Note: the PDK is modified. The flow below ran on ASAP7 with modified .lib files, in which the cells' delays, pin capacitances and power were randomly rescaled. The results are therefore not those of the original ASAP7. The other PDK files (.lef, .gds, wire RC) are unchanged.

## config.mk

```make
export PLATFORM = asap7
export DESIGN_NAME = ram_access_arbiter_flat
export DESIGN_NICKNAME = d
export VERILOG_FILES = /design/src/rtl/ode_mem_pkg.sv /design/src/rtl/ram_access_arbiter_if.sv /design/src/rtl/ram_write_fifo.sv /design/src/rtl/ram_access_arbiter.sv /design/src/flat_wrapper.sv
export SDC_FILE = /design/constraint.sdc
export NUM_CORES = 1
export LEC_CHECK = 0
export ABC_AREA = 1
export BC_NLDM_LIB_FILES = /design/modified/asap7sc7p5t_AO_RVT_FF_nldm_211120.lib /design/modified/asap7sc7p5t_INVBUF_RVT_FF_nldm_220122.lib /design/modified/asap7sc7p5t_OA_RVT_FF_nldm_211120.lib /design/modified/asap7sc7p5t_SIMPLE_RVT_FF_nldm_211120.lib /design/modified/asap7sc7p5t_SEQ_RVT_FF_nldm_220123.lib
export BUFFER_PORTS_ARGS = -buffer_cell BUFx3_ASAP7_75t_R
export CAP_MARGIN = 10
export CORE_ASPECT_RATIO = 0.9
export CORE_MARGIN = 1
export CORE_UTILIZATION = 47
export CORNER = BC
export DETAILED_ROUTE_END_ITERATION = 10
export GPL_TIMING_DRIVEN = 0
export HOLD_SLACK_MARGIN = 5.0
export PLACE_DENSITY = 0.74
export SYNTH_ARGS = -nofsm -noshare
export SYNTH_HDL_FRONTEND = slang
export SYNTH_SLANG_ARGS = --single-unit
```

## constraint.sdc

```tcl
# times in ps, capacitances in fF
create_clock -name CLK -period 267 [get_ports CLK]
set_input_delay 26.7 -clock CLK [delete_from_list [all_inputs] [get_ports CLK]]
set_output_delay 26.7 -clock CLK [all_outputs]
set_load 1 [all_outputs]
```

## src/rtl/ode_mem_pkg.sv

```systemverilog
// Shared constants and types for the ODE solver problem-memory subsystem.
// Latency: n/a (package only).
// Backpressure: n/a (package only).
package ode_mem_pkg;

    localparam int ADDRESS_WIDTH       = 13;
    localparam int DATA_WIDTH          = 64;

    // Problem layout inside the RAM: A matrix from 0, then b vector, then x0.
    localparam int B_STARTING_ADDRESS  = 2507;
    localparam int X0_STARTING_ADDRESS = 5007;

    // Load-phase tracking of the RAM access arbiter.
    typedef enum logic [1:0] {
        LOAD  = 2'd0,
        DRAIN = 2'd1,
        READY = 2'd2
    } arb_state_t;

endpackage

```

## src/rtl/ram_access_arbiter_if.sv

```systemverilog
// Bundle of loader, solver and RAM signals around the RAM access arbiter.
// Latency: n/a (wiring only).
// Backpressure: loader has none (drops on overflow); solver holds Sv_Req until Sv_Grant.
// Ports: slave = arbiter side, master = environment side (loader, solver, RAM).
interface ram_access_arbiter_if #(
    parameter int AW = ode_mem_pkg::ADDRESS_WIDTH,
    parameter int DW = ode_mem_pkg::DATA_WIDTH
);
    // loader write stream
    logic          Ld_We;
    logic [AW-1:0] Ld_Address;
    logic [DW-1:0] Ld_Data;
    logic          Ld_Done;
    logic          Ld_Overflow;
    // solver access port
    logic          Sv_Req;
    logic          Sv_We;
    logic [AW-1:0] Sv_Address;
    logic [DW-1:0] Sv_Data;
    logic          Sv_Grant;
    logic          Sv_Rd_Valid;
    logic [DW-1:0] Sv_Rd_Data;
    // single-port RAM
    logic          RAM_We;
    logic [AW-1:0] RAM_Address;
    logic [DW-1:0] RAM_Data_Out;
    logic [DW-1:0] RAM_Data_In;
    // load phase
    logic          Load_Complete;

    modport slave (
        input  Ld_We, Ld_Address, Ld_Data, Ld_Done,
        input  Sv_Req, Sv_We, Sv_Address, Sv_Data,
        input  RAM_Data_In,
        output Ld_Overflow, Sv_Grant, Sv_Rd_Valid, Sv_Rd_Data,
        output RAM_We, RAM_Address, RAM_Data_Out, Load_Complete
    );

    modport master (
        output Ld_We, Ld_Address, Ld_Data, Ld_Done,
        output Sv_Req, Sv_We, Sv_Address, Sv_Data,
        output RAM_Data_In,
        input  Ld_Overflow, Sv_Grant, Sv_Rd_Valid, Sv_Rd_Data,
        input  RAM_We, RAM_Address, RAM_Data_Out, Load_Complete
    );

endinterface

```

## src/rtl/ram_write_fifo.sv

```systemverilog
// Synchronous FIFO absorbing loader writes until the RAM port is free.
// Latency: 1 cycle push-to-head (no bypass); head is visible combinationally on dat_o.
// Backpressure: none upstream; a push into a full FIFO is accepted only with a same-edge pop.
// Ports: clk_i/rst_i (async active-high), push_i/dat_i in, pop_i in, dat_o head,
//        full_o/empty_o/count_o status.
module ram_write_fifo #(
    parameter int WIDTH = 77,
    parameter int DEPTH = 4
) (
    input  logic                   clk_i,
    input  logic                   rst_i,
    input  logic                   push_i,
    input  logic                   pop_i,
    input  logic [WIDTH-1:0]       dat_i,
    output logic [WIDTH-1:0]       dat_o,
    output logic                   full_o,
    output logic                   empty_o,
    output logic [$clog2(DEPTH):0] count_o
);

    localparam int PW = $clog2(DEPTH);
    localparam int CW = PW + 1;

    logic [WIDTH-1:0] mem_q [DEPTH];
    logic [PW-1:0]    wr_ptr_q;
    logic [PW-1:0]    rd_ptr_q;
    logic [CW-1:0]    count_q;
    logic             do_push;
    logic             do_pop;

    assign empty_o = (count_q == '0);
    assign full_o  = (count_q == CW'(DEPTH));
    assign count_o = count_q;
    assign dat_o   = mem_q[rd_ptr_q];

    assign do_pop  = pop_i & ~empty_o;
    // The slot freed by a same-edge pop is reused, so a full FIFO still accepts.
    assign do_push = push_i & (~full_o | do_pop);

    always_ff @(posedge clk_i or posedge rst_i) begin
        if (rst_i) begin
            wr_ptr_q <= '0;
            rd_ptr_q <= '0;
            count_q  <= '0;
        end else begin
            if (do_push) wr_ptr_q <= wr_ptr_q + PW'(1);
            if (do_pop)  rd_ptr_q <= rd_ptr_q + PW'(1);
            count_q <= count_q + CW'(do_push) - CW'(do_pop);
        end
    end

    // Storage needs no reset: occupancy alone decides what is valid.
    always_ff @(posedge clk_i) begin
        if (do_push) mem_q[wr_ptr_q] <= dat_i;
    end

endmodule

```

## src/rtl/ram_access_arbiter.sv

```systemverilog
// Shares the single-port problem RAM between the loader write stream and the ODE solver.
// Latency: loader word reaches RAM >=1 cycle after Ld_We; solver grant is combinational,
//          read data valid the cycle after a read grant.
// Backpressure: loader cannot stall (buffered, dropped with sticky Ld_Overflow when full);
//               solver waits at most LD_BURST cycles behind buffered writes.
// Ports: CLK, RST (async active-high), bus (slave modport: loader, solver, RAM, Load_Complete).
module ram_access_arbiter #(
    parameter int ADDRESS_WIDTH = ode_mem_pkg::ADDRESS_WIDTH,
    parameter int DATA_WIDTH    = ode_mem_pkg::DATA_WIDTH,
    parameter int FIFO_DEPTH    = 4,
    parameter int LD_BURST      = 4
) (
    input  logic                 CLK,
    input  logic                 RST,
    ram_access_arbiter_if.slave  bus
);

    import ode_mem_pkg::*;

    localparam int EW = ADDRESS_WIDTH + DATA_WIDTH;
    localparam int CW = $clog2(FIFO_DEPTH) + 1;
    localparam int BW = $clog2(LD_BURST + 1);
    localparam logic [BW-1:0] BURST_MAX = BW'(LD_BURST);

    logic [EW-1:0]            head_dat;
    logic [ADDRESS_WIDTH-1:0] head_addr;
    logic [DATA_WIDTH-1:0]    head_data;
    logic                     fifo_full;
    logic                     fifo_empty;
    logic [CW-1:0]            fifo_count;
    logic [CW-1:0]            count_d;
    logic                     empty_d;
    logic                     ld_pop;
    logic                     sv_grant;
    logic                     ld_accept;
    logic [BW-1:0]            burst_q;
    logic [BW-1:0]            burst_d;
    logic                     overflow_q;
    logic                     rd_valid_q;
    logic                     load_complete_q;
    arb_state_t               state_q;

    ram_write_fifo #(
        .WIDTH (EW),
        .DEPTH (FIFO_DEPTH)
    ) u_fifo (
        .clk_i   (CLK),
        .rst_i   (RST),
        .push_i  (bus.Ld_We),
        .pop_i   (ld_pop),
        .dat_i   ({bus.Ld_Address, bus.Ld_Data}),
        .dat_o   (head_dat),
        .full_o  (fifo_full),
        .empty_o (fifo_empty),
        .count_o (fifo_count)
    );

    assign {head_addr, head_data} = head_dat;

    // Buffered writes win unless the solver has already waited through a full burst.
    // RST gating keeps the RAM quiet for the whole reset pulse, not just after the flops clear.
    assign ld_pop    = ~RST & ~fifo_empty & ((burst_q < BURST_MAX) | ~bus.Sv_Req);
    assign sv_grant  = ~RST & ~ld_pop & bus.Sv_Req;
    assign ld_accept = bus.Ld_We & (~fifo_full | ld_pop);

    // Occupancy after this edge drives the load-phase transitions.
    assign count_d = fifo_count + CW'(ld_accept) - CW'(ld_pop);
    assign empty_d = (count_d == '0);

    always_comb begin
        burst_d = burst_q;
        if (sv_grant || !bus.Sv_Req) begin
            burst_d = '0;
        end else if (ld_pop && burst_q != BURST_MAX) begin
            burst_d = burst_q + BW'(1);
        end
    end

    assign bus.RAM_We        = ld_pop | (sv_grant & bus.Sv_We);
    assign bus.RAM_Address   = sv_grant ? bus.Sv_Address : head_addr;
    assign bus.RAM_Data_Out  = sv_grant ? bus.Sv_Data    : head_data;
    assign bus.Sv_Grant      = sv_grant;
    assign bus.Sv_Rd_Valid   = rd_valid_q;
    assign bus.Sv_Rd_Data    = bus.RAM_Data_In;
    assign bus.Ld_Overflow   = overflow_q;
    assign bus.Load_Complete = load_complete_q;

    always_ff @(posedge CLK or posedge RST) begin
        if (RST) begin
            burst_q    <= '0;
            overflow_q <= 1'b0;
            rd_valid_q <= 1'b0;
        end else begin
            burst_q    <= burst_d;
            rd_valid_q <= sv_grant & ~bus.Sv_We;
            if (bus.Ld_We && !ld_accept) overflow_q <= 1'b1;
        end
    end

    // Load phase; Load_Complete is registered alongside the state it reflects.
    always_ff @(posedge CLK or posedge RST) begin
        if (RST) begin
            state_q         <= LOAD;
            load_complete_q <= 1'b0;
        end else begin
            case (state_q)
                LOAD: begin
                    if (bus.Ld_Done) begin
                        if (empty_d) begin
                            state_q         <= READY;
                            load_complete_q <= 1'b1;
                        end else begin
                            state_q         <= DRAIN;
                        end
                    end
                end
                DRAIN: begin
                    if (empty_d) begin
                        state_q         <= READY;
                        load_complete_q <= 1'b1;
                    end
                end
                READY: begin
                    // A fresh problem load takes precedence over straggling writes.
                    if (!bus.Ld_Done) begin
                        state_q         <= LOAD;
                        load_complete_q <= 1'b0;
                    end else if (!empty_d) begin
                        state_q         <= DRAIN;
                        load_complete_q <= 1'b0;
                    end
                end
                default: begin
                    state_q         <= LOAD;
                    load_complete_q <= 1'b0;
                end
            endcase
        end
    end

endmodule

```

## src/flat_wrapper.sv

```systemverilog
// flat-port wrapper written by rule: the top's interface ports become plain ports
module ram_access_arbiter_flat import ode_mem_pkg::*;
#(
    parameter int ADDRESS_WIDTH = ode_mem_pkg::ADDRESS_WIDTH,
    parameter int DATA_WIDTH    = ode_mem_pkg::DATA_WIDTH,
    parameter int FIFO_DEPTH    = 4,
    parameter int LD_BURST      = 4
)
  (CLK, RST, bus_Ld_We, bus_Ld_Address, bus_Ld_Data, bus_Ld_Done, bus_Sv_Req, bus_Sv_We, bus_Sv_Address, bus_Sv_Data, bus_RAM_Data_In, bus_Ld_Overflow, bus_Sv_Grant, bus_Sv_Rd_Valid, bus_Sv_Rd_Data, bus_RAM_We, bus_RAM_Address, bus_RAM_Data_Out, bus_Load_Complete);
  ram_access_arbiter_if #(.AW((ADDRESS_WIDTH)), .DW((DATA_WIDTH))) bus_i ();
  input  logic CLK;
  input  logic RST;
  input wire logic [$bits(bus_i.Ld_We)-1:0] bus_Ld_We;
  input wire logic [$bits(bus_i.Ld_Address)-1:0] bus_Ld_Address;
  input wire logic [$bits(bus_i.Ld_Data)-1:0] bus_Ld_Data;
  input wire logic [$bits(bus_i.Ld_Done)-1:0] bus_Ld_Done;
  input wire logic [$bits(bus_i.Sv_Req)-1:0] bus_Sv_Req;
  input wire logic [$bits(bus_i.Sv_We)-1:0] bus_Sv_We;
  input wire logic [$bits(bus_i.Sv_Address)-1:0] bus_Sv_Address;
  input wire logic [$bits(bus_i.Sv_Data)-1:0] bus_Sv_Data;
  input wire logic [$bits(bus_i.RAM_Data_In)-1:0] bus_RAM_Data_In;
  output wire logic [$bits(bus_i.Ld_Overflow)-1:0] bus_Ld_Overflow;
  output wire logic [$bits(bus_i.Sv_Grant)-1:0] bus_Sv_Grant;
  output wire logic [$bits(bus_i.Sv_Rd_Valid)-1:0] bus_Sv_Rd_Valid;
  output wire logic [$bits(bus_i.Sv_Rd_Data)-1:0] bus_Sv_Rd_Data;
  output wire logic [$bits(bus_i.RAM_We)-1:0] bus_RAM_We;
  output wire logic [$bits(bus_i.RAM_Address)-1:0] bus_RAM_Address;
  output wire logic [$bits(bus_i.RAM_Data_Out)-1:0] bus_RAM_Data_Out;
  output wire logic [$bits(bus_i.Load_Complete)-1:0] bus_Load_Complete;
  assign bus_i.Ld_We = bus_Ld_We;
  assign bus_i.Ld_Address = bus_Ld_Address;
  assign bus_i.Ld_Data = bus_Ld_Data;
  assign bus_i.Ld_Done = bus_Ld_Done;
  assign bus_i.Sv_Req = bus_Sv_Req;
  assign bus_i.Sv_We = bus_Sv_We;
  assign bus_i.Sv_Address = bus_Sv_Address;
  assign bus_i.Sv_Data = bus_Sv_Data;
  assign bus_i.RAM_Data_In = bus_RAM_Data_In;
  assign bus_Ld_Overflow = bus_i.Ld_Overflow;
  assign bus_Sv_Grant = bus_i.Sv_Grant;
  assign bus_Sv_Rd_Valid = bus_i.Sv_Rd_Valid;
  assign bus_Sv_Rd_Data = bus_i.Sv_Rd_Data;
  assign bus_RAM_We = bus_i.RAM_We;
  assign bus_RAM_Address = bus_i.RAM_Address;
  assign bus_RAM_Data_Out = bus_i.RAM_Data_Out;
  assign bus_Load_Complete = bus_i.Load_Complete;
  ram_access_arbiter #(.ADDRESS_WIDTH(ADDRESS_WIDTH), .DATA_WIDTH(DATA_WIDTH), .FIFO_DEPTH(FIFO_DEPTH), .LD_BURST(LD_BURST)) u_core (.CLK(CLK), .RST(RST), .bus(bus_i));
endmodule
```

## asap7_excerpts/config.mk

```make
# From asap7/config.mk (excerpt)
# The design's config.mk overrides what is set with ?=.
export DONT_USE_CELLS          = *x1p*_ASAP7* *xp*_ASAP7*
export DONT_USE_CELLS          += SDF* ICG*
export MIN_ROUTING_LAYER       ?= M2
export MIN_CLK_ROUTING_LAYER   ?= M4
export MAX_ROUTING_LAYER       ?= M7
```

## asap7_excerpts/tech.lef

```lef
# From asap7/lef/asap7_tech_1x_201209.lef (excerpt)
LAYER M2
  TYPE ROUTING ;
  DIRECTION HORIZONTAL ;
  WIDTH 0.018 ;
  PITCH 0.045 0.036 ;
END M2
LAYER M3
  TYPE ROUTING ;
  DIRECTION VERTICAL ;
  PITCH 0.036 ;
  WIDTH 0.018 ;
END M3
LAYER M4
  TYPE ROUTING ;
  DIRECTION HORIZONTAL ;
  PITCH 0.048 ;
  WIDTH 0.024 ;
END M4
LAYER M5
  TYPE ROUTING ;
  DIRECTION VERTICAL ;
  PITCH 0.048 ;
  WIDTH 0.024 ;
END M5
LAYER M6
  TYPE ROUTING ;
  DIRECTION HORIZONTAL ;
  PITCH 0.064 ;
  WIDTH 0.032 ;
END M6
LAYER M7
  TYPE ROUTING ;
  DIRECTION VERTICAL ;
  PITCH 0.064 ;
  WIDTH 0.032 ;
  TYPE ROUTING ;
  DIRECTION VERTICAL ;
END M7
# From asap7/lef/asap7sc7p5t_28_R_1x_220121a.lef (excerpt)
SITE asap7sc7p5t
  CLASS CORE ;
  SIZE 0.054 BY 0.270 ;
END asap7sc7p5t
```

## asap7_excerpts/setRC.tcl

```tcl
# From asap7/setRC.tcl (excerpt)
# kohm/um and fF/um, for estimates until the routed wires are extracted.
set_layer_rc -layer M2 -resistance 4.62311E-02 -capacitance 1.84542E-01
set_layer_rc -layer M3 -resistance 3.63251E-02 -capacitance 1.53955E-01
set_layer_rc -layer M4 -resistance 2.03083E-02 -capacitance 1.89434E-01
set_layer_rc -layer M5 -resistance 1.93005E-02 -capacitance 1.71593E-01
set_layer_rc -layer M6 -resistance 1.18619E-02 -capacitance 1.76146E-01
set_layer_rc -layer M7 -resistance 1.25311E-02 -capacitance 1.47030E-01
set_wire_rc -signal -resistance 3.23151E-02 -capacitance 1.73323E-01
set_wire_rc -clock -resistance 5.13971E-02 -capacitance 1.44549E-01
```

## asap7_excerpts/modified/cells.lib

```liberty
/* modified .lib: these are not the original PDK's values */
/* Excerpt of the modified library that the flow read. Cells: for some kinds of gate, the type with
   the most total area after synthesis of the first run. Some cells of the worst setup path after
   layout of the first run are included. Some of that path's arcs have their delay table, with only
   the index points near the path's slews and loads. Of an arc's conditions, only those that set its
   delay on the path are kept. The other tables are samples, cut to their first index points. All
   files have the units and conditions of the first. Other cells, attributes and tables are omitted.
   */
/* /design/modified/asap7sc7p5t_AO_RVT_FF_nldm_211120.lib (modified) */
library (asap7sc7p5t_AO_RVT_FF_nldm_211120) {
  delay_model : table_lookup;
  capacitive_load_unit (1,ff);
  leakage_power_unit : "1pW";
  time_unit : "1ps";
  voltage_unit : "1V";
  nom_voltage : 0.77;
  lu_table_template (delay_template_7x7_x1) {
    variable_1 : input_net_transition;
    variable_2 : total_output_net_capacitance;
  }
  power_lut_template (power_template_7x7_x1) {
    variable_1 : input_transition_time;
    variable_2 : total_output_net_capacitance;
  }
  cell (AO21x1_ASAP7_75t_R) {
    area : 0.08748;
    pin (Y) {
      direction : output;
      function : "(A1 * A2) + (B)";
      max_capacitance : 46.08;
      timing () {
        related_pin : "B";
        timing_sense : positive_unate;
        timing_type : combinational;
        when : "(!A1 * A2)";
        cell_fall (delay_template_7x7_x1) {
          index_1 ("5, 10, 20");
          index_2 ("0.72, 1.44");
          values ( \
            "14.2366, 16.3105", \
            "15.2957, 17.3711", \
            "17.2798, 19.3759" \
          );
        }
      }
    }
    pin (A1) {
      direction : input;
      capacitance : 0.607608;
    }
    pin (A2) {
      direction : input;
      capacitance : 0.62149;
    }
    pin (B) {
      direction : input;
      capacitance : 0.621774;
    }
  }
  cell (AOI21x1_ASAP7_75t_R) {
    area : 0.11664;
    leakage_power () {
      value : 79.9847;
    }
    pin (Y) {
      direction : output;
      function : "(!A1 * !B) + (!A2 * !B)";
      max_capacitance : 23.04;
      internal_power () {
        related_pin : "B";
        when : "(!A1 * !A2)";
        rise_power (power_template_7x7_x1) {
          index_1 ("5, 10");
          index_2 ("0.36, 0.72");
          values ( \
            "0.246848, 0.250482", \
            "0.242694, 0.24471" \
          );
        }
      }
    }
    pin (A1) {
      direction : input;
      capacitance : 1.21499;
    }
    pin (A2) {
      direction : input;
      capacitance : 1.06797;
    }
    pin (B) {
      direction : input;
      capacitance : 1.21679;
    }
  }
}
/* /design/modified/asap7sc7p5t_INVBUF_RVT_FF_nldm_220122.lib (modified) */
library (asap7sc7p5t_INVBUF_RVT_FF_nldm_211120) {
  lu_table_template (delay_template_7x7_x1) {
    variable_1 : input_net_transition;
    variable_2 : total_output_net_capacitance;
  }
  cell (BUFx12f_ASAP7_75t_R) {
    area : 0.26244;
    pin (Y) {
      direction : output;
      function : "A";
      max_capacitance : 368.64;
      timing () {
        related_pin : "A";
        timing_sense : positive_unate;
        timing_type : combinational;
        cell_fall (delay_template_7x7_x1) {
          index_1 ("10, 20, 40");
          index_2 ("5.76, 11.52, 23.04");
          values ( \
            "15.2403, 17.1633, 20.3937", \
            "18.5512, 20.489, 23.7386", \
            "23.3467, 25.3839, 28.741" \
          );
        }
      }
    }
    pin (A) {
      direction : input;
      capacitance : 1.95131;
    }
  }
  cell (BUFx2_ASAP7_75t_R) {
    area : 0.0729;
    leakage_power () {
      value : 99.1556;
    }
    pin (Y) {
      direction : output;
      function : "A";
      max_capacitance : 92.16;
    }
    pin (A) {
      direction : input;
      capacitance : 0.432782;
    }
  }
  cell (INVx1_ASAP7_75t_R) {
    area : 0.04374;
    leakage_power () {
      value : 42.7272;
    }
    pin (Y) {
      direction : output;
      function : "!A";
      max_capacitance : 46.08;
    }
    pin (A) {
      direction : input;
      capacitance : 0.752088;
    }
  }
  cell (INVx2_ASAP7_75t_R) {
    area : 0.05832;
    pin (Y) {
      direction : output;
      function : "!A";
      max_capacitance : 92.16;
      timing () {
        related_pin : "A";
        timing_sense : negative_unate;
        timing_type : combinational;
        cell_fall (delay_template_7x7_x1) {
          index_1 ("10, 20, 40");
          index_2 ("1.44, 2.88");
          values ( \
            "8.99813, 12.3974", \
            "11.3148, 15.8515", \
            "14.1997, 20.3308" \
          );
        }
      }
    }
    pin (A) {
      direction : input;
      capacitance : 1.4525;
    }
  }
}
/* /design/modified/asap7sc7p5t_OA_RVT_FF_nldm_211120.lib (modified) */
library (asap7sc7p5t_OA_RVT_FF_nldm_211120) {
  lu_table_template (delay_template_7x7_x1) {
    variable_1 : input_net_transition;
    variable_2 : total_output_net_capacitance;
  }
  cell (OA21x2_ASAP7_75t_R) {
    area : 0.10206;
    leakage_power () {
      value : 121.945;
    }
    pin (Y) {
      direction : output;
      function : "(A1 * B) + (A2 * B)";
      max_capacitance : 92.16;
      timing () {
        related_pin : "A1";
        timing_sense : positive_unate;
        timing_type : combinational;
        cell_rise (delay_template_7x7_x1) {
          index_1 ("5, 10");
          index_2 ("1.44, 2.88");
          values ( \
            "17.3581, 20.1666", \
            "18.9801, 21.7892" \
          );
        }
      }
    }
    pin (A1) {
      direction : input;
      capacitance : 0.60599;
    }
    pin (A2) {
      direction : input;
      capacitance : 0.63552;
    }
    pin (B) {
      direction : input;
      capacitance : 0.623595;
    }
  }
}
/* /design/modified/asap7sc7p5t_SIMPLE_RVT_FF_nldm_211120.lib (modified) */
library (asap7sc7p5t_SIMPLE_RVT_FF_nldm_250407) {
  lu_table_template (delay_template_7x7) {
    variable_1 : input_net_transition;
    variable_2 : total_output_net_capacitance;
  }
  power_lut_template (power_template_7x7) {
    variable_1 : input_transition_time;
    variable_2 : total_output_net_capacitance;
  }
  cell (AND2x2_ASAP7_75t_R) {
    area : 0.08748;
    cell_leakage_power : 65.8004;
    leakage_power () {
      value : 65.8004;
    }
    pin (Y) {
      direction : output;
      function : "(A * B)";
      max_capacitance : 92.16;
    }
    pin (A) {
      direction : input;
      capacitance : 0.441111;
    }
    pin (B) {
      direction : input;
      capacitance : 0.450069;
    }
  }
  cell (AND2x4_ASAP7_75t_R) {
    area : 0.1458;
    pin (Y) {
      direction : output;
      function : "(A * B)";
      max_capacitance : 184.32;
      timing () {
        related_pin : "B";
        timing_sense : positive_unate;
        timing_type : combinational;
        cell_fall (delay_template_7x7) {
          index_1 ("10, 20");
          index_2 ("2.88, 5.76");
          values ( \
            "13.5532, 15.5487", \
            "16.3668, 18.362" \
          );
        }
      }
    }
    pin (A) {
      direction : input;
      capacitance : 0.880066;
    }
    pin (B) {
      direction : input;
      capacitance : 0.848094;
    }
  }
  cell (FAx1_ASAP7_75t_R) {
    area : 0.20412;
    cell_leakage_power : 103.255;
    leakage_power () {
      value : 103.255;
    }
    pin (CON) {
      direction : output;
      function : "(!A * !B) + (!A * !CI) + (!B * !CI)";
      max_capacitance : 46.08;
      timing () {
        related_pin : "A";
        timing_sense : negative_unate;
        timing_type : combinational;
        cell_rise (delay_template_7x7) {
          index_1 ("5, 10");
          index_2 ("0.72, 1.44");
          values ( \
            "16.4339, 20.8564", \
            "18.0185, 22.4558" \
          );
        }
      }
    }
    pin (SN) {
      direction : output;
      function : "(A * B * !CI) + (A * !B * CI) + (!A * B * CI) + (!A * !B * !CI)";
      max_capacitance : 46.08;
    }
    pin (A) {
      direction : input;
      capacitance : 2.02285;
    }
    pin (B) {
      direction : input;
      capacitance : 2.21956;
    }
    pin (CI) {
      direction : input;
      capacitance : 1.63478;
    }
  }
  cell (NAND2x1_ASAP7_75t_R) {
    area : 0.08748;
    cell_leakage_power : 77.4042;
    leakage_power () {
      value : 77.4042;
    }
    pin (Y) {
      direction : output;
      function : "(!A) + (!B)";
      max_capacitance : 46.08;
      internal_power () {
        related_pin : "B";
        rise_power (power_template_7x7) {
          index_1 ("5, 10");
          index_2 ("0.72, 1.44");
          values ( \
            "0.186474, 0.203877", \
            "0.170076, 0.185174" \
          );
        }
      }
    }
    pin (A) {
      direction : input;
      capacitance : 0.971082;
    }
    pin (B) {
      direction : input;
      capacitance : 0.972495;
    }
  }
  cell (NAND2x2_ASAP7_75t_R) {
    area : 0.1458;
    pin (Y) {
      direction : output;
      function : "(!A) + (!B)";
      max_capacitance : 92.16;
      timing () {
        related_pin : "A";
        timing_sense : negative_unate;
        timing_type : combinational;
        cell_fall (delay_template_7x7) {
          index_1 ("10, 20, 40");
          index_2 ("2.88, 5.76");
          values ( \
            "7.83092, 10.7138", \
            "9.12068, 12.4037", \
            "10.8717, 14.8161" \
          );
        }
      }
    }
    pin (A) {
      direction : input;
      capacitance : 1.88918;
    }
    pin (B) {
      direction : input;
      capacitance : 1.99958;
    }
  }
  cell (NOR2x1_ASAP7_75t_R) {
    area : 0.08748;
    cell_leakage_power : 39.9094;
    leakage_power () {
      value : 39.9094;
    }
    pin (Y) {
      direction : output;
      function : "(!A * !B)";
      max_capacitance : 46.08;
      timing () {
        related_pin : "A";
        timing_sense : negative_unate;
        timing_type : combinational;
        cell_rise (delay_template_7x7) {
          index_1 ("5, 10, 20");
          index_2 ("0.72, 1.44");
          values ( \
            "7.82545, 10.0042", \
            "9.23107, 11.4793", \
            "11.042, 13.7225" \
          );
        }
      }
    }
    pin (A) {
      direction : input;
      capacitance : 0.936918;
    }
    pin (B) {
      direction : input;
      capacitance : 0.949603;
    }
  }
  cell (OR4x1_ASAP7_75t_R) {
    area : 0.10206;
    cell_leakage_power : 75.802;
    leakage_power () {
      value : 75.802;
    }
    pin (Y) {
      direction : output;
      function : "(A) + (B) + (C) + (D)";
      max_capacitance : 46.08;
      timing () {
        related_pin : "A";
        timing_sense : positive_unate;
        timing_type : combinational;
        cell_rise (delay_template_7x7) {
          index_1 ("5, 10");
          index_2 ("0.72, 1.44, 2.88");
          values ( \
            "12.8884, 15.5496, 20.5403", \
            "14.73, 17.3943, 22.3996" \
          );
        }
      }
    }
    pin (A) {
      direction : input;
      capacitance : 0.518975;
    }
    pin (B) {
      direction : input;
      capacitance : 0.48478;
    }
    pin (C) {
      direction : input;
      capacitance : 0.483744;
    }
    pin (D) {
      direction : input;
      capacitance : 0.49805;
    }
  }
  cell (TIEHIx1_ASAP7_75t_R) {
    area : 0.04374;
    cell_leakage_power : 0.856198;
    leakage_power () {
      value : 0.856198;
    }
    pin (H) {
      direction : output;
      function : "1";
    }
  }
  cell (XOR2x2_ASAP7_75t_R) {
    area : 0.16038;
    cell_leakage_power : 206.613;
    leakage_power () {
      value : 206.613;
    }
    pin (Y) {
      direction : output;
      function : "(A * !B) + (!A * B)";
      max_capacitance : 92.16;
      timing () {
        related_pin : "A";
        timing_sense : non_unate;
        timing_type : combinational;
        cell_rise (delay_template_7x7) {
          index_1 ("5, 10");
          index_2 ("1.44, 2.88, 5.76");
          values ( \
            "33.3287, 37.0587, 43.4084", \
            "35.4458, 39.1818, 45.5302" \
          );
        }
      }
    }
    pin (A) {
      direction : input;
      capacitance : 1.09541;
    }
    pin (B) {
      direction : input;
      capacitance : 1.18991;
    }
  }
}
/* /design/modified/asap7sc7p5t_SEQ_RVT_FF_nldm_220123.lib (modified) */
library (asap7sc7p5t_SEQ_RVT_FF_nldm_220123) {
  lu_table_template (delay_template_7x7) {
    variable_1 : input_net_transition;
    variable_2 : total_output_net_capacitance;
  }
  power_lut_template (passive_power_template_7x1) {
    variable_1 : input_transition_time;
  }
  cell (DFFASRHQNx1_ASAP7_75t_R) {
    area : 0.37908;
    pin (QN) {
      direction : output;
      function : "IQN";
      max_capacitance : 46.08;
      timing () {
        related_pin : "CLK";
        timing_sense : non_unate;
        timing_type : rising_edge;
        cell_rise (delay_template_7x7) {
          index_1 ("10, 20");
          index_2 ("1.44, 2.88");
          values ( \
            "47.8811, 54.5301", \
            "50.9685, 57.6169" \
          );
        }
      }
    }
    pin (CLK) {
      direction : input;
      capacitance : 0.427679;
    }
    pin (D) {
      direction : input;
      capacitance : 0.529915;
    }
    pin (RESETN) {
      direction : input;
      capacitance : 0.682473;
    }
    pin (SETN) {
      direction : input;
      capacitance : 0.989791;
    }
    ff (IQN,IQNN) {
      clear : "!SETN";
      clocked_on : "CLK";
      next_state : "!D";
      preset : "!RESETN";
    }
  }
  cell (DFFHQNx1_ASAP7_75t_R) {
    area : 0.2916;
    leakage_power () {
      value : 135.628;
    }
    pin (QN) {
      direction : output;
      function : "IQN";
      max_capacitance : 46.08;
    }
    pin (CLK) {
      direction : input;
      capacitance : 0.443708;
      internal_power () {
        when : "(!D * !QN)";
        fall_power (passive_power_template_7x1) {
          index_1 ("5, 10");
          values ( \
            "0.656944, 0.651641" \
          );
        }
      }
    }
    pin (D) {
      direction : input;
      capacitance : 0.528147;
    }
    ff (IQN,IQNN) {
      clocked_on : "CLK";
      next_state : "!D";
    }
  }
}
```

(results with the modified .lib)
# ---- After elaboration in Yosys (flattened, before gate mapping)
# Memory sizes are Yosys's and may differ from the RTL's.
# Cells that the tools add are included.
dict set report op_classes {
  n_reduce_logical 11
  bitwise 19
  n_lt_le_gt_ge 1
  n_addsub 7
  mux 17
  eq_ne 7
}
# cell n
set op_table {}
lappend op_table {{64-bit two-way mux} 1}
lappend op_table {{13-bit two-way mux} 1}
lappend op_table {{2-bit two-way mux} 5}
lappend op_table {{1-bit bitwise AND} 9}
lappend op_table {{3-bit by 1-bit adder with 3-bit output} 2}
lappend op_table {{3-bit logical NOT} 2}
lappend op_table {{1-bit two-way mux} 6}
lappend op_table {{3-bit two-way mux} 2}
lappend op_table {{3-bit != test, second input constant} 2}
lappend op_table {{1-bit inverter} 6}
lappend op_table {{2-bit one-hot mux with 3 select lines} 1}
lappend op_table {{3-bit by 1-bit subtractor with 3-bit output} 2}
lappend op_table {{2-bit by 1-bit adder with 2-bit output, second input constant} 2}
lappend op_table {{1-bit OR} 4}
lappend op_table {{3-bit by 1-bit adder with 3-bit output, second input constant} 1}
lappend op_table {{3-bit == test, second input constant} 1}
lappend op_table {{3-bit < comparator, second input constant} 1}
lappend op_table {{1-bit one-hot mux with 3 select lines} 1}
lappend op_table {{3-bit AND reduction} 1}
lappend op_table {{2-bit by 1-bit == test with 1-bit output, second input constant} 1}
lappend op_table {{2-bit == test, second input constant} 1}
lappend op_table {{1-bit logical AND} 2}
lappend op_table {{1-bit logical NOT} 2}
lappend op_table {{2-bit logical NOT} 1}
lappend op_table {{5 further kinds} 5}
dict set report word_totals {
  n_memories 1
  mem_bits_rw 308
  input_bits 224
  register_bits 15
}
# memory depth width read_ports rd_clocked_by_memory_dff write_ports line_no
set mem_list {}
lappend mem_list {u_core.u_fifo.mem_q 4 77 1 0 1 ram_write_fifo.sv:24} ;# logic [WIDTH-1:0] mem_q [DEPTH];

# ---- Longest topological paths before layout
# Gate-level depths: netlist of the first run.
dict set report depth {
  ltp_word 12
  depth_mapped 14
  mapped_depth_nobuf 13
}

# ---- By module
# Synthesis of the first run repeated with hierarchy kept, for this count alone.
dict set report hier_totals {
  cells_unflattened 2265
  hier_area_um2 268.607
}
# mod cells_per_inst seq_area_each_um2 area_per_inst_um2 instances
set modules_own_cells {}
lappend modules_own_cells {ram_write_fifo 1893 92.466 236.269 1}
lappend modules_own_cells {ram_access_arbiter 372 3.033 32.338 1}

# ---- Least setup slack after synthesis of the first run
# OpenSTA, ideal clock, no wires.
dict set report synth_path {
  kind {register to register}
  startpoint {reg u_core.burst_q[2]}
  endpoint {reg u_core.load_complete_q (netlist: u_core.bus.Load_Complete)}
  t_arrival_ps 253.6
  path_slack_ps -3.6
  required_ps 250.0
  path_stages_with_launch 13
  setup_ps 17.0
  cell_sequence {DFFASRHQNx1 INVx1 AOI21x1 NAND2x1 NAND2x1 NAND2x1 NAND2x1 FAx1 INVx1 NAND3x1 AOI21x1 AOI21x1 NOR2x1}
}
dict set report synth_between {
  elab_chain_len 11
  word_cells_on_any_way 13
}
# element line_no
set synth_rtl {}
lappend synth_rtl {{start, declared} ram_access_arbiter.sv:36} ;# logic [BW-1:0] burst_q;
lappend synth_rtl {{start signal, assigned} ram_access_arbiter.sv:94} ;# burst_q <= burst_d;
lappend synth_rtl {{3-bit < comparator *} ram_access_arbiter.sv:62} ;# assign ld_pop = ~RST & ~fifo_empty & ((burst_q < BURST_MAX) | ~bus.Sv_Req);
lappend synth_rtl {{1-bit OR *} ram_access_arbiter.sv:62}
lappend synth_rtl {{1-bit bitwise AND *} ram_access_arbiter.sv:62}
lappend synth_rtl {{1-bit OR} ram_access_arbiter.sv:64} ;# assign ld_accept = bus.Ld_We & (~fifo_full | ld_pop);
lappend synth_rtl {{1-bit bitwise AND} ram_access_arbiter.sv:64}
lappend synth_rtl {{3-bit by 1-bit adder with 3-bit output} ram_access_arbiter.sv:67} ;# assign count_d = fifo_count + CW'(ld_accept) - CW'(ld_pop);
lappend synth_rtl {{3-bit by 1-bit subtractor with 3-bit output *} ram_access_arbiter.sv:67}
lappend synth_rtl {{3-bit logical NOT *} ram_access_arbiter.sv:68} ;# assign empty_d = (count_d == '0);
lappend synth_rtl {{1-bit two-way mux (2 in series)} -}
lappend synth_rtl {{1-bit one-hot mux with 3 select lines} -}
lappend synth_rtl {{end signal, assigned} ram_access_arbiter.sv:104} ;# load_complete_q <= 1'b0;
lappend synth_rtl {{end signal, assigned} ram_access_arbiter.sv:111} ;# load_complete_q <= 1'b1;
lappend synth_rtl {{end signal, assigned} ram_access_arbiter.sv:120} ;# load_complete_q <= 1'b1;
lappend synth_rtl {{end, declared} ram_access_arbiter.sv:40} ;# logic load_complete_q;
# Mark *: on every way between the ends. The rest lies on a longest branch, timed or not. The select of a mux whose other input is x is not followed.
# A chain may end at the register's enable or synchronous reset.

# ---- Worst setup path in the final report of the first run
dict set report layout_path {
  startpoint {reg u_core.burst_q[2]}
  endpoint {out bus_RAM_Data_Out[58]}
}
dict set report layout_between {
  elab_chain_len 7
}
# element line_no
set layout_rtl {}
lappend layout_rtl {{3-bit < comparator} ram_access_arbiter.sv:62}
lappend layout_rtl {{1-bit OR} ram_access_arbiter.sv:62}
lappend layout_rtl {{1-bit bitwise AND} ram_access_arbiter.sv:62}
lappend layout_rtl {{1-bit inverter} ram_access_arbiter.sv:63} ;# assign sv_grant = ~RST & ~ld_pop & bus.Sv_Req;
lappend layout_rtl {{1-bit bitwise AND (2 in series)} ram_access_arbiter.sv:63}
lappend layout_rtl {{64-bit two-way mux} ram_access_arbiter.sv:81} ;# assign bus.RAM_Data_Out = sv_grant ? bus.Sv_Data : head_data;
lappend layout_rtl {{end, declared} flat_wrapper.sv:28} ;# output wire logic [$bits(bus_i.RAM_Data_Out)-1:0] bus_RAM_Data_Out;
# No other way between the ends.

# ---- The excerpt's cells in the synthesized netlist of the first run
# cell_type n area_um2
set synth_cell_usage {}
lappend synth_cell_usage {DFFHQNx1 308 89.813}
lappend synth_cell_usage {NAND2x1 394 34.467}
lappend synth_cell_usage {AOI21x1 221 25.777}
lappend synth_cell_usage {OA21x2 170 17.350}
lappend synth_cell_usage {NOR2x1 160 13.997}
lappend synth_cell_usage {BUFx2 148 10.789}
lappend synth_cell_usage {AND2x2 82 7.173}
lappend synth_cell_usage {AO21x1 81 7.086}
lappend synth_cell_usage {DFFASRHQNx1 15 5.686}
lappend synth_cell_usage {INVx1 36 1.575}
lappend synth_cell_usage {XOR2x2 4 0.642}
lappend synth_cell_usage {BUFx12f 2 0.525}
lappend synth_cell_usage {FAx1 1 0.204}
lappend synth_cell_usage {OR4x1 2 0.204}
lappend synth_cell_usage {INVx2 1 0.058}
lappend synth_cell_usage {TIEHIx1 1 0.044}
lappend synth_cell_usage {{other types (12)} 146 17.044}
lappend synth_cell_usage {{all cells} 1772 232.434}

# ---- Slew, load and delay along the final worst setup path of the first run
# With extracted wires. A load is pins plus wire; the timer also models wire resistance, so a delay can differ from the table's value at that load.
dict set report layout_launch {
  kind {register to output}
  launch_clk_at_ps 71.0
}
# cell_type pins edges input_wire_delay_ps input_slew_ps fanout load_fF arc_delay_ps
set layout_arcs {}
lappend layout_arcs {DFFASRHQNx1 {CLK to QN} {rise to rise} 0.0 12.9 2 2.04 51.5}
lappend layout_arcs {INVx2 {A to Y} {rise to fall} 0.1 25.5 2 1.92 13.7}
lappend layout_arcs {AOI21x1 {A1 to Y} {fall to rise} 0.2 17.3 2 3.00 14.9}
lappend layout_arcs {NAND2x2 {A to Y} {rise to fall} 0.4 22.6 2 3.37 9.8}
lappend layout_arcs {NAND3x2 {B to Y} {fall to rise} 0.5 13.3 4 6.49 17.6}
lappend layout_arcs {INVx4 {A to Y} {rise to fall} 2.9 31.2 2 3.18 13.6}
lappend layout_arcs {BUFx12f {A to Y} {fall to fall} 0.2 17.2 7 17.06 18.7}
lappend layout_arcs {BUFx12f {A to Y} {fall to fall} 7.4 27.1 5 6.23 19.9}
lappend layout_arcs {AND2x4 {B to Y} {fall to fall} 1.9 10.2 1 0.73 12.1}
lappend layout_arcs {AO21x1 {B to Y} {fall to fall} 0.1 4.1 1 0.90 14.5}
lappend layout_arcs {BUFx3 {A to Y} {fall to fall} 0.1 8.0 1 1.63 14.6}
dict set report layout_capture {
  t_arrival_ps 285.9
  required_ps 240.3
  path_slack_ps -45.6
}

(results with the modified .lib)
==> out/metrics.json, run 1 <==
{
  "holdWs_ps": 9.37,
  "power.leakage_nw": 207,
  "synthDominantCellAreaShare_pct": 38.6,
  "placementRows": 77,
  "final_hold_vios": 0,
  "final-max-slew-violation-count": 0,
  "synth_top_cells_by_count": "NAND2x1, DFFHQNx1, AOI21x1",
  "clk_path_buf_depth": 3,
  "drt_iter0_drc": 254,
  "postSynthAreaPerCell_um2": 0.131,
  "wire_length_on_m4_um": 589,
  "worst-r2r-setup-slack_ps": -18,
  "required_time_of_the_critical_path_ps": 240,
  "tritoncts_clock_tree": "built",
  "power_density_nw_per_um2": 31300,
  "clock_sink_count": 323,
  "grt_util_all_layers_pct": 12.3,
  "chipWidth_um": 25.4,
  "vdd.ir_drop.worst_mv": 10.9,
  "place.gp.congestion": 0.570,
  "grt_start_max_net_pins": 23,
  "crit_fanout": 7,
  "yosysUniqueCellTypes": 28,
  "highest_layer": "M5",
  "cap_viol_max_count": 0,
  "clock.fmax_mhz": 3200,
  "floorplan.die_area_um2": 588,
  "synth_sequential_area_ratio_pct": 41.1,
  "design_power_total_mw": 9.64,
  "max_slew.worst_pin.slew_ps": 71.5,
  "finalClockSkew_ps": 5.74,
  "yosys.cell_count.top_type": "NAND2x1",
  "grt_setup_unrepaired": "yes",
  "outcome": "complete, but fails checks",
  "start_util_pct": 47.8,
  "gr-total-overflow": 0,
  "hpwl_dp_mm": 4.20,
  "die_height_um": 23.1,
  "timing_worst_setup_path_type": "reg -> out",
  "worst_skew_pair.late_latency_ps": 71,
  "startpoint_type": "flop",
  "detail-route-antenna-nets": 0,
  "ys.flop_type": "DFFHQNx1",
  "synth-warning-count": 1,
  "detailroute.via_count": 18571,
  "wirelength_mm": 6.15,
  "grt_first_pass_wirelength_mm": 9.33,
  "fillCellCount": 2461,
  "route.detailed.drc": 0,
  "io_pins": 370,
  "cts_root_buf": "BUFx8",
  "fin_crit_sh_pct": 117,
  "gate_count_of_the_mapped_netlist": 1772,
  "arrival_ps": 286,
  "final_cell_area_um2": 308,
  "final.min_clock_period_ps": 313,
  "timing.final.setup_violations": 134,
  "worstHoldPathType": "in -> reg",
  "final.setup.worst_slack_ps": -45.6,
  "cts_buffers": 20,
  "synth.top_cells.by_area": "DFFHQNx1, NAND2x1, AOI21x1",
  "proportion_of_layout_cells_with_a_drive_suffix_above_1_pct": 47.3,
  "end_kind": "primary output",
  "m2_length_mm": 2.32,
  "design.core.area_um2": 486,
  "i_o_buffers": 304,
  "nNetsFinal": 2701,
  "synth_top_cell_by_area": "DFFHQNx1",
  "vias_per_cell": 7.02,
  "async_reset_ff_share_pct": 4.64,
  "flow.area_growth_from_synthesis_pct": 32.5,
  "grt_pass1_vias": 17870,
  "syn-cell-area_um2": 232,
  "antenna_diodes": 0,
  "detailed_place.area_um2": 264,
  "ys_ff_latch": 323,
  "route.detailed.wl_per_inst_um": 2.33,
  "failed_checks": "setup timing",
  "timing.slew.headroom_pct": 77.7,
  "clkTransAtPathRegs_ps": 13,
  "drt_pre_antenna_iters": 4,
  "m3_length_mm": 3.01,
  "ctsHtreeMaxLevel": 1
}
[path summary, 6_finish.rpt]
kind / startpoint / cells after the start / end
hold reg to reg: u_core.u_fifo.mem_q[2][38]$_DFFE_PP_ / 1 / u_core.u_fifo.mem_q[2][38]$_DFFE_PP_
min in group asynchronous: RST / 5 / u_core.burst_q[2]$_DFFE_PP0P_
setup / recovery: u_core.burst_q[2]$_DFFE_PP0P_ / 10 / bus_RAM_Data_Out[58]
hold / removal: bus_Sv_Req / 5 / u_core.burst_q[1]$_DFFE_PP0P_
setup reg to reg: u_core.u_fifo.count_o[0]$_DFF_PP0_ / 15 / u_core.bus.Load_Complete$_DFFE_PP0P_
max in group asynchronous: RST / 5 / u_core.u_fifo.rd_ptr_q[1]$_DFFE_PP0P_
[power by group]
part	total (mW)	internal (mW)	leakage, nW	switching (mW)
registers	3.79	3.08	41.0	0.707
clock network	1.08	0.498	8.65	0.585
logic	4.76	2.24	157	2.52
[critical path, stage by stage, from the launching register on]
cell	delay, ps
DFFASRHQNx1	51
INVx2	14
AOI21x1	15
NAND2x2	10
NAND3x2	18
INVx4	14
BUFx12f	19
BUFx12f	20
AND2x4	12
AO21x1	15
BUFx3	15
[area by class of cell]
cell class | count | area [um^2] | area share [%]
well taps | 154 | 4.49 | 1.46
clock inverters | 6 | 0.394 | 0.128
repair buffers | 669 | 55.2 | 17.9
plain buffers | 201 | 22.4 | 7.27
inverters | 40 | 1.94 | 0.629
tie cells | 15 | 0.656 | 0.213
flip-flops and latches | 323 | 95.5 | 31.0
multi-input cells | 1206 | 120 | 38.9
clock buffers | 30 | 7.51 | 2.44
[metal layers]
layer	track usage, %	vias to the layer above
M3	25.7	1186
M7	0	-
M1	-	7194
M5	2.60	0
M2	28.9	9926
M6	0	0
M4	2.55	265
[state kept, by name, indices dropped and copies added (netlist names)]
name	flops
u_core.bus.Ld_Overflow	1
u_core.u_fifo.wr_ptr_q	2
u_core.u_fifo.rd_ptr_q	2
u_core.bus.Sv_Rd_Valid	1
u_core.bus.Load_Complete	1
u_core.burst_q	3
u_core.state_q	2
u_core.u_fifo.count_o	3
u_core.u_fifo.mem_q	308
[cells by family after synthesis]
logic type / Yosys count / synth area share [%]
and+or+nand+nor: 649 / 24.7
AOI/OAI and AO/OA: 551 / 25.6
DFF: 323 / 41.1
buffers and inverters: 242 / 8.24
xor gates and xnor gates: 5 / 0.345
adders and majority gates: 1 / 0.0878
other: 1 / 0.0188
[stage by stage]
| stage | utilization [%] | cells | TNS [ps] | setup slack (ps) |
|---|---|---|---|---|
| after floorplan | - | 1786 | 0 | 1.82 |
| after global placement | 54.3 | 2244 | -1055 | -35.4 |
| after detailed placement | 54.3 | 2244 | -1144 | -35.7 |
| after CTS | 62.3 | 2630 | -3104 | -44.7 |
| after global routing | 63.4 | 2644 | -5649 | -59.6 |
| final | 63.4 | 2644 | -3256 | -45.6 |
[cell usage in the layout (no fill, tap or decap)]
cell type and n:
AND2x2 52, AND2x4 30, AND3x1 4, AO21x1 81
AO32x1 78, AOI21x1 221, BUFx12f 31, BUFx16f 19
BUFx2 443, BUFx3 346, BUFx4f 22, BUFx6f 36
BUFx8 3, DFFASRHQNx1 15, DFFHQNx1 308, FAx1 1
INVx1 33, INVx2 7, INVx3 3, INVx4 3
NAND2x1 391, NAND2x2 3, NAND3x1 2, NAND3x2 3
NOR2x1 159, NOR2x2 1, OA21x2 170, OAI21x1 1
OR2x2 2, OR4x1 2, TIEHIx1 15, XNOR2x2 1
XOR2x2 4
[what timing repair did]
| item | 4_1_cts | 5_1_grt |
|---|---|---|
| pin swaps | 31 | 26 |
| gates resized for setup | 115 | 71 |
| endpoints found under the hold margin | 331 | 0 |
| endpoints found under the setup margin | 81 | 196 |
| setup buffers | 18 | 11 |
| cloned | 5 | 4 |
| hold buffers | 327 | 0 |
(Power assumes the default switching activity.)
==> run 2, diff against run 1 <==
- PLACE_DENSITY: 0.74 -> 0.71
- TNS_END_PERCENT: unset -> 10
- clock period: 267 -> 330 ps (I/O delays scaled with it)
(results with the modified .lib)
==> out/metrics.json, run 2 (synthesis results as in run 1) <==
{
  "outcome": "complete, no violations",
  "final_cell_area": {"value": 298, "unit": "um^2", "change": "-3.4%"},
  "worstHoldPathType": "in -> reg",
  "m2_length": {"value": 2.39, "unit": "mm", "change": "+3.4%"},
  "wire_length_on_m4": {"value": 568, "unit": "um", "change": "-3.6%"},
  "detail-route-antenna-nets": {"value": 0, "change": "unchanged"},
  "antenna_diodes": {"value": 0, "change": "unchanged"},
  "largest_register_ffs": {"value": 308, "change": "unchanged"},
  "start_util": {"value": 47.8, "unit": "%", "change": "unchanged"},
  "nNetsFinal": {"value": 2651, "change": "-1.9%"},
  "grt_start_max_net_pins": {"value": 22, "change": "-4.3%"},
  "clock.fmax_mhz": 3110,
  "cap_viol_max_count": {"value": 0, "change": "unchanged"},
  "commonest_non_fill_non_tap_cell_in_the_layout": "BUFx2",
  "registers.top_by_ff_count": "u_core.u_fifo.mem_q",
  "m3_length": {"value": 2.88, "unit": "mm", "change": "-4.5%"},
  "i_o_buffers": {"value": 304, "change": "unchanged"},
  "power_density": {"value": 25800, "unit": "nW/um^2", "change": "-18%"},
  "detailroute.via_count": {"value": 18359, "change": "-1.1%"},
  "max_slew.worst_pin.slew": {"value": 67.1, "unit": "ps", "change": "-4.34 ps"},
  "tritoncts_clock_tree": "built",
  "vdd.ir_drop.worst": {"value": 6.31, "unit": "mV", "change": "-42%"},
  "timing_worst_setup_path_type": "reg -> out",
  "arrival": {"value": 288, "unit": "ps", "change": "+2 ps"},
  "route.detailed.drc": {"value": 0, "change": "unchanged"},
  "placementRows": {"value": 77, "change": "unchanged"},
  "drt_pre_antenna_iters": {"value": 4, "change": "unchanged"},
  "floorplan.die_area": {"value": 588, "unit": "um^2", "change": "unchanged"},
  "end_kind": "primary output",
  "clkTransAtPathRegs": {"value": 15, "unit": "ps", "change": "+3 ps"},
  "gr-total-overflow": {"value": 0, "change": "unchanged"},
  "io_pins": {"value": 370, "change": "unchanged"},
  "cts_root_buf": "BUFx8",
  "layout.area.seq": {"value": 95.5, "unit": "um^2", "change": "unchanged"},
  "fillCellCount": {"value": 2540, "change": "+3.2%"},
  "place.gp.congestion": {"value": 0.576, "change": "+1.1%"},
  "grt_first_pass_wirelength": {"value": 9.16, "unit": "mm", "change": "-1.9%"},
  "timing.slew.headroom": {"value": 79.0, "unit": "%", "change": "+1.4 points"},
  "final-max-slew-violation-count": {"value": 0, "change": "unchanged"},
  "proportion_of_layout_cells_with_a_drive_suffix_above_1": {"value": 46.1, "unit": "%", "change": "-1.3 points"},
  "detailed_place.area": {"value": 264, "unit": "um^2", "change": "about the same"},
  "clock_sink_count": {"value": 323, "change": "unchanged"},
  "crit_fanout": {"value": 10, "change": "+3"},
  "grt_pass1_vias": {"value": 17295, "change": "-3.2%"},
  "grt_setup_unrepaired": "yes",
  "total_area_of_multi_input_combinational_cells": {"value": 118, "unit": "um^2", "change": "-1.7%"},
  "cts_buffers": {"value": 21, "change": "+5.0%"},
  "route.detailed.wl_per_inst": {"value": 2.35, "unit": "um", "change": "+0.90%"},
  "chipWidth": {"value": 25.4, "unit": "um", "change": "unchanged"},
  "grt_util_all_layers": {"value": 12.2, "unit": "%", "change": "-0.14 points"},
  "clk_path_buf_depth": {"value": 3, "change": "unchanged"},
  "timing.final.setup_violations": {"value": 0, "change": "-100%"},
  "final.min_clock_period_ps": 321,
  "hpwl_dp": {"value": 4.22, "unit": "mm", "change": "+0.27%"},
  "die_height": {"value": 23.1, "unit": "um", "change": "unchanged"},
  "startpoint_type": "flop",
  "final_cell_mix": "BUFx2, NAND2x1, BUFx3",
  "drt_iter0_drc": {"value": 304, "change": "+20%"},
  "ctsHtreeMaxLevel": {"value": 1, "change": "unchanged"},
  "vias_per_cell": {"value": 7.08, "change": "+0.76%"},
  "worst_skew_pair.late_latency": {"value": 71, "unit": "ps", "change": "about the same"},
  "finalClockSkew": {"value": 6.07, "unit": "ps", "change": "+0.333 ps"},
  "fin_crit_sh_pct": 97.3,
  "wirelength": {"value": 6.09, "unit": "mm", "change": "-1.0%"},
  "design_power_total": {"value": 7.67, "unit": "mW", "change": "-20%"},
  "flow.area_growth_from_synthesis_pct": 28.1,
  "power.leakage": {"value": 191, "unit": "nW", "change": "-7.8%"},
  "final_hold_vios": {"value": 0, "change": "unchanged"},
  "design.core.area": {"value": 486, "unit": "um^2", "change": "unchanged"},
  "required_time_of_the_critical_path": {"value": 297, "unit": "ps", "change": "+57 ps"}
}
[run 2: per-layer routing]
metal  up-vias  share of wire (%)  track usage, %
M7           -                  0               0
M6           0                  0               0
M5           0                4.1            2.87
M4         263                9.3            2.92
M3        1094                 47            24.5
M2        9908                 39            29.0
M1        7094                  -               -
[run 2: final cells by class]
type	instances	area share [%]
Buffer	202	6.30
Clock buffer	33	2.76
Clock inverter	4	0.171
Inverter	40	0.641
Multi-Input combinational cell	1206	39.6
Sequential cell	323	32.1
Tap cell	154	1.51
Tie cell	15	0.220
Timing Repair Buffer	617	16.7
[run 2: where the power goes]
part           internal, mW  leakage [nW]  switching [mW]
Sequential             2.50          41.0           0.574
Clock                 0.441          9.41           0.481
Combinational          1.70           140            1.98
Total                  4.63           191            3.04
[run 2: worst max-delay path: stages (launching register included)]
cell and delay, ps:
DFFASRHQNx1 46, BUFx6f 19, NAND3x2 15, NAND2x2 11, NAND3x2 19, INVx4 12
BUFx6f 18, BUFx4f 23, AND2x2 15, AO21x1 14, BUFx3 14
[run 2: what timing repair did]
| item | 4_1_cts | 5_1_grt |
|---|---|---|
| setup buffers | 6 | 7 |
| cloned | 0 | 2 |
| hold buffers | 280 | 18 |
| resized for setup | 29 | 44 |
| endpoints found under the hold margin | 331 | 23 |
| pin swaps | 2 | 3 |
| setup endpoints to repair | 78 | 77 |
[run 2: stage by stage]
stage | setup TNS (ps) | std cells | util (%) | hold slack, ps | setup slack, ps
3_5_place_dp | 0 | 2244 | 54.3 | 39.7 | 9.89
4_1_cts | -10.4 | 2567 | 60.6 | 5.06 | -2.16
2_1_floorplan | 0 | 1786 | - | 28.0 | 59.4
3_3_place_gp | 0 | 2244 | 54.3 | 39.2 | 10.3
6_report | 0 | 2594 | 61.3 | 5.05 | 8.90
5_1_grt | -69.3 | 2594 | 61.3 | 5.42 | -3.12
[run 2: worst paths after layout]
check / slack, ps / depth (start not counted) / endpoint / startpoint
min in group asynchronous: 21 / 6 / u_core.u_fifo.rd_ptr_q[0]$_DFFE_PP0P_ / RST
max in group asynchronous: 258 / 7 / u_core.burst_q[1]$_DFFE_PP0P_ / RST
hold reg to reg: 40 / 1 / u_core.u_fifo.mem_q[2][67]$_DFFE_PP_ / u_core.u_fifo.mem_q[2][67]$_DFFE_PP_
setup / recovery: 9 / 10 / bus_RAM_Data_Out[5] / u_core.u_fifo.count_o[0]$_DFF_PP0_
setup reg to reg: 35 / 13 / u_core.bus.Load_Complete$_DFFE_PP0P_ / u_core.burst_q[2]$_DFFE_PP0P_
hold / removal: 5 / 5 / u_core.u_fifo.mem_q[0][18]$_DFFE_PP_ / bus_Ld_Data[18]
==> run 3, diff against run 2 <==
--- a/constraint.sdc
+++ b/constraint.sdc
@@ -4,2 +4,2 @@
 set_output_delay 33 -clock CLK [all_outputs]
-set_load 1 [all_outputs]
+set_load 5 [all_outputs]
(results with the modified .lib)
==> out/metrics.json, run 3 (synthesis results as in run 1) <==
{
  "placementRows": {"value": 77, "change": "unchanged"},
  "worst-r2r-setup-slack": {"value": 25, "unit": "ps", "change": "-10 ps"},
  "timing.slew.headroom": {"value": 78.9, "unit": "%", "change": "-0.091 points"},
  "finalClockSkew": {"value": 6.76, "unit": "ps", "change": "+0.685 ps"},
  "rr_startpoint": "u_core.u_fifo.count_o[0]$_DFF_PP0_",
  "grt_setup_unrepaired": "yes",
  "ctsHtreeMaxLevel": {"value": 1, "change": "unchanged"},
  "total_area_of_multi_input_combinational_cells": {"value": 118, "unit": "um^2", "change": "about the same"},
  "commonest_non_fill_non_tap_cell_in_the_layout": "BUFx2",
  "setup_total_negative_slack": {"value": 0, "unit": "ps", "change": "unchanged"},
  "timing.final.setup_violations": {"value": 0, "change": "unchanged"},
  "clkTransAtPathRegs": {"value": 19, "unit": "ps", "change": "+3 ps"},
  "clock_sink_count": {"value": 323, "change": "unchanged"},
  "crit_fanout": {"value": 10, "change": "unchanged"},
  "chipWidth": {"value": 25.4, "unit": "um", "change": "unchanged"},
  "worstHoldPathType": "in -> reg",
  "drt_iter0_drc": {"value": 309, "change": "+1.6%"},
  "proportion_of_layout_cells_with_a_drive_suffix_above_1": {"value": 46.0, "unit": "%", "change": "-0.089 points"},
  "grt_pass1_vias": {"value": 17280, "change": "-0.087%"},
  "tritoncts_clock_tree": "built",
  "detail-route-antenna-nets": {"value": 0, "change": "unchanged"},
  "cts_buffers": {"value": 21, "change": "unchanged"},
  "peak_per_stage_delay_on_the_critical_path": {"value": 52, "unit": "ps", "change": "+6 ps"},
  "gr-total-overflow": {"value": 0, "change": "unchanged"},
  "path_cells": "INVx2 > AOI21x1 > NAND2x2 > NAND3x2 > INVx4 > BUFx12f > BUFx4f > AND2x2 > AO21x1 > BUFx3",
  "crit_buf_inv": {"value": 5, "change": "unchanged"},
  "power_density": {"value": 27400, "unit": "nW/um^2", "change": "+6.3%"},
  "largest_register_ffs": {"value": 308, "change": "unchanged"},
  "i_o_buffers": {"value": 304, "change": "unchanged"},
  "design.core.area": {"value": 486, "unit": "um^2", "change": "unchanged"},
  "post_route_non_filler_standard_cell_count": {"value": 2590, "change": "-0.15%"},
  "cp_slowest_cell": "DFFASRHQNx1",
  "grt_start_max_net_pins": {"value": 22, "change": "unchanged"},
  "registers.top_by_ff_count": "u_core.u_fifo.mem_q",
  "timing_worst_setup_path_type": "reg -> out",
  "final-max-slew-violation-count": {"value": 0, "change": "unchanged"},
  "final_hold_vios": {"value": 0, "change": "unchanged"},
  "die_height": {"value": 23.1, "unit": "um", "change": "unchanged"},
  "final_cell_mix": "BUFx2, NAND2x1, BUFx3",
  "vias_per_cell": {"value": 7.07, "change": "-0.17%"},
  "clk_path_buf_depth": {"value": 3, "change": "unchanged"},
  "place.gp.congestion": {"value": 0.576, "change": "unchanged"},
  "max_slew.worst_pin.slew": {"value": 67.4, "unit": "ps", "change": "+0.292 ps"},
  "route.detailed.wl_per_inst": {"value": 2.35, "unit": "um", "change": "about the same"},
  "flow.area_growth_from_synthesis_pct": 28.5,
  "io_pins": {"value": 370, "change": "unchanged"},
  "final.min_clock_period": {"value": 325, "unit": "ps", "change": "+4.16 ps"},
  "worst-r2r-cell-count": {"value": 15, "change": "+2"},
  "r2r_end": "u_core.bus.Load_Complete$_DFFE_PP0P_",
  "cap_viol_max_count": {"value": 0, "change": "unchanged"},
  "floorplan.die_area": {"value": 588, "unit": "um^2", "change": "unchanged"},
  "required_time_of_the_critical_path": {"value": 297, "unit": "ps", "change": "about the same"},
  "start_util": {"value": 47.8, "unit": "%", "change": "unchanged"},
  "min_delay_worst_endpoint": "u_core.u_fifo.mem_q[2][23]$_DFFE_PP_",
  "vdd.ir_drop.worst": {"value": 6.32, "unit": "mV", "change": "about the same"},
  "worst_skew_pair.late_latency": {"value": 71, "unit": "ps", "change": "about the same"},
  "fillCellCount": {"value": 2554, "change": "+0.55%"},
  "hpwl_dp": {"value": 4.22, "unit": "mm", "change": "unchanged"},
  "cts_root_buf": "BUFx8",
  "holdWs": {"value": 3.04, "unit": "ps", "change": "-2.01 ps"},
  "clock.fmax": {"value": 3070, "unit": "MHz", "change": "-1.3%"},
  "wirelength": {"value": 6.08, "unit": "mm", "change": "-0.21%"},
  "end_kind": "primary output",
  "antenna_diodes": {"value": 0, "change": "unchanged"},
  "final.setup.worst_slack": {"value": 4.74, "unit": "ps", "change": "-4.16 ps"},
  "place_inst": {"value": 2244, "change": "unchanged"},
  "nNetsFinal": {"value": 2647, "change": "-0.15%"},
  "power.leakage": {"value": 193, "unit": "nW", "change": "+0.87%"},
  "drt_pre_antenna_iters": {"value": 4, "change": "unchanged"},
  "hold_path_depth": {"value": 5, "change": "unchanged"},
  "grt_first_pass_wirelength": {"value": 9.14, "unit": "mm", "change": "-0.15%"},
  "detailedPlace.worstSlack": {"value": 5.32, "unit": "ps", "change": "-4.57 ps"},
  "outcome": "complete, no violations",
  "route.detailed.drc": {"value": 0, "change": "unchanged"},
  "layout.area.seq": {"value": 95.5, "unit": "um^2", "change": "unchanged"},
  "detailed_place.area": {"value": 264, "unit": "um^2", "change": "unchanged"},
  "path_delay_family": "buffers and inverters",
  "fin_crit_sh": {"value": 98.6, "unit": "%", "change": "+1.3 points"},
  "detailroute.via_count": {"value": 18300, "change": "-0.32%"},
  "hold_start": "bus_Ld_Data[23]",
  "grt_util_all_layers": {"value": 12.1, "unit": "%", "change": "-0.029 points"},
  "startpoint_type": "flop",
  "final_cell_area": {"value": 299, "unit": "um^2", "change": "+0.33%"},
  "arrival": {"value": 292, "unit": "ps", "change": "+4 ps"}
}
-- run 3: cell count changes in the layout (fill, tap and decap cells not counted) --
cell,before,now
BUFx6f,35,44
AND2x2,82,81
BUFx4f,20,25
INVx3,2,3
AND2x4,0,1
BUFx2,419,414
BUFx12f,3,6
BUFx3,348,332
INVx2,5,4
-- run 3: per-layer routing --
| metal | vias up | wire length (um) | global-route usage (%) |
|---|---|---|---|
| M7 | - | 0 | 0 |
| M6 | 0 | 0 | 0 |
| M5 | 0 | 250 | 2.87 |
| M4 | 269 | 565 | 2.88 |
| M3 | 1077 | 2890 | 24.4 |
| M2 | 9868 | 2370 | 29.0 |
| M1 | 7086 | - | - |
-- run 3: tightest hold or removal path, cell delays in order --
cell and delay (ps):
BUFx2 11, BUFx3 13, BUFx2 17, NOR2x1 10
AOI21x1 6
-- run 3: power breakdown --
group	switching (mW)	internal [mW]
Combinational	2.45	1.74
Clock	0.480	0.441
Sequential	0.574	2.50
Total	3.50	4.68
-- run 3: what timing repair did --
| action | in CTS | in global routing |
|---|---|---|
| pin swaps | 2 | 3 |
| hold buffers | 276 | 17 |
| setup buffers | 6 | 9 |
| gates resized for setup | 57 | 38 |
| setup endpoints to repair | 78 | 77 |
| gates cloned | 0 | 1 |
| hold endpoints to repair | 331 | 22 |
-- run 3: stage by stage --
stage / power [mW] / util, %
2_1_floorplan: 6.25 / -
6_report: 8.18 / 61.5
5_1_grt: 8.46 / 61.5
3_3_place_gp: 7.10 / 54.3
4_1_cts: 8.13 / 60.7
3_5_place_dp: 7.13 / 54.3
-- run 3: area by class of cell --
class | count | area share [%]
Sequential cell | 323 | 32.0
Buffer | 202 | 6.46
Timing Repair Buffer | 613 | 16.8
Inverter | 40 | 0.644
Tap cell | 154 | 1.50
Tie cell | 15 | 0.220
Clock inverter | 4 | 0.171
Clock buffer | 33 | 2.75
Multi-Input combinational cell | 1206 | 39.5
-- run 3: worst max path at each step --
stage | from | endpoint | slack (ps) | cells after the start
finish | u_core.burst_q[2]$_DFFE_PP0P_ | bus_RAM_Data_Out[5] | 5 | 10
global route | u_core.burst_q[2]$_DFFE_PP0P_ | bus_RAM_Data_Out[53] | -7 | 10
CTS | u_core.u_fifo.rd_ptr_q[0]$_DFFE_PP0P_ | bus_RAM_Data_Out[31] | 0.6 | 8
detailed placement | u_core.burst_q[2]$_DFFE_PP0P_ | bus_RAM_Data_Out[53] | 5 | 10
global placement | u_core.burst_q[2]$_DFFE_PP0P_ | bus_RAM_Data_Out[53] | 6 | 10
floorplan | u_core.burst_q[2]$_DFFE_PP0P_ | u_core.bus.Load_Complete$_DFFE_PP0P_ | 58 | 12
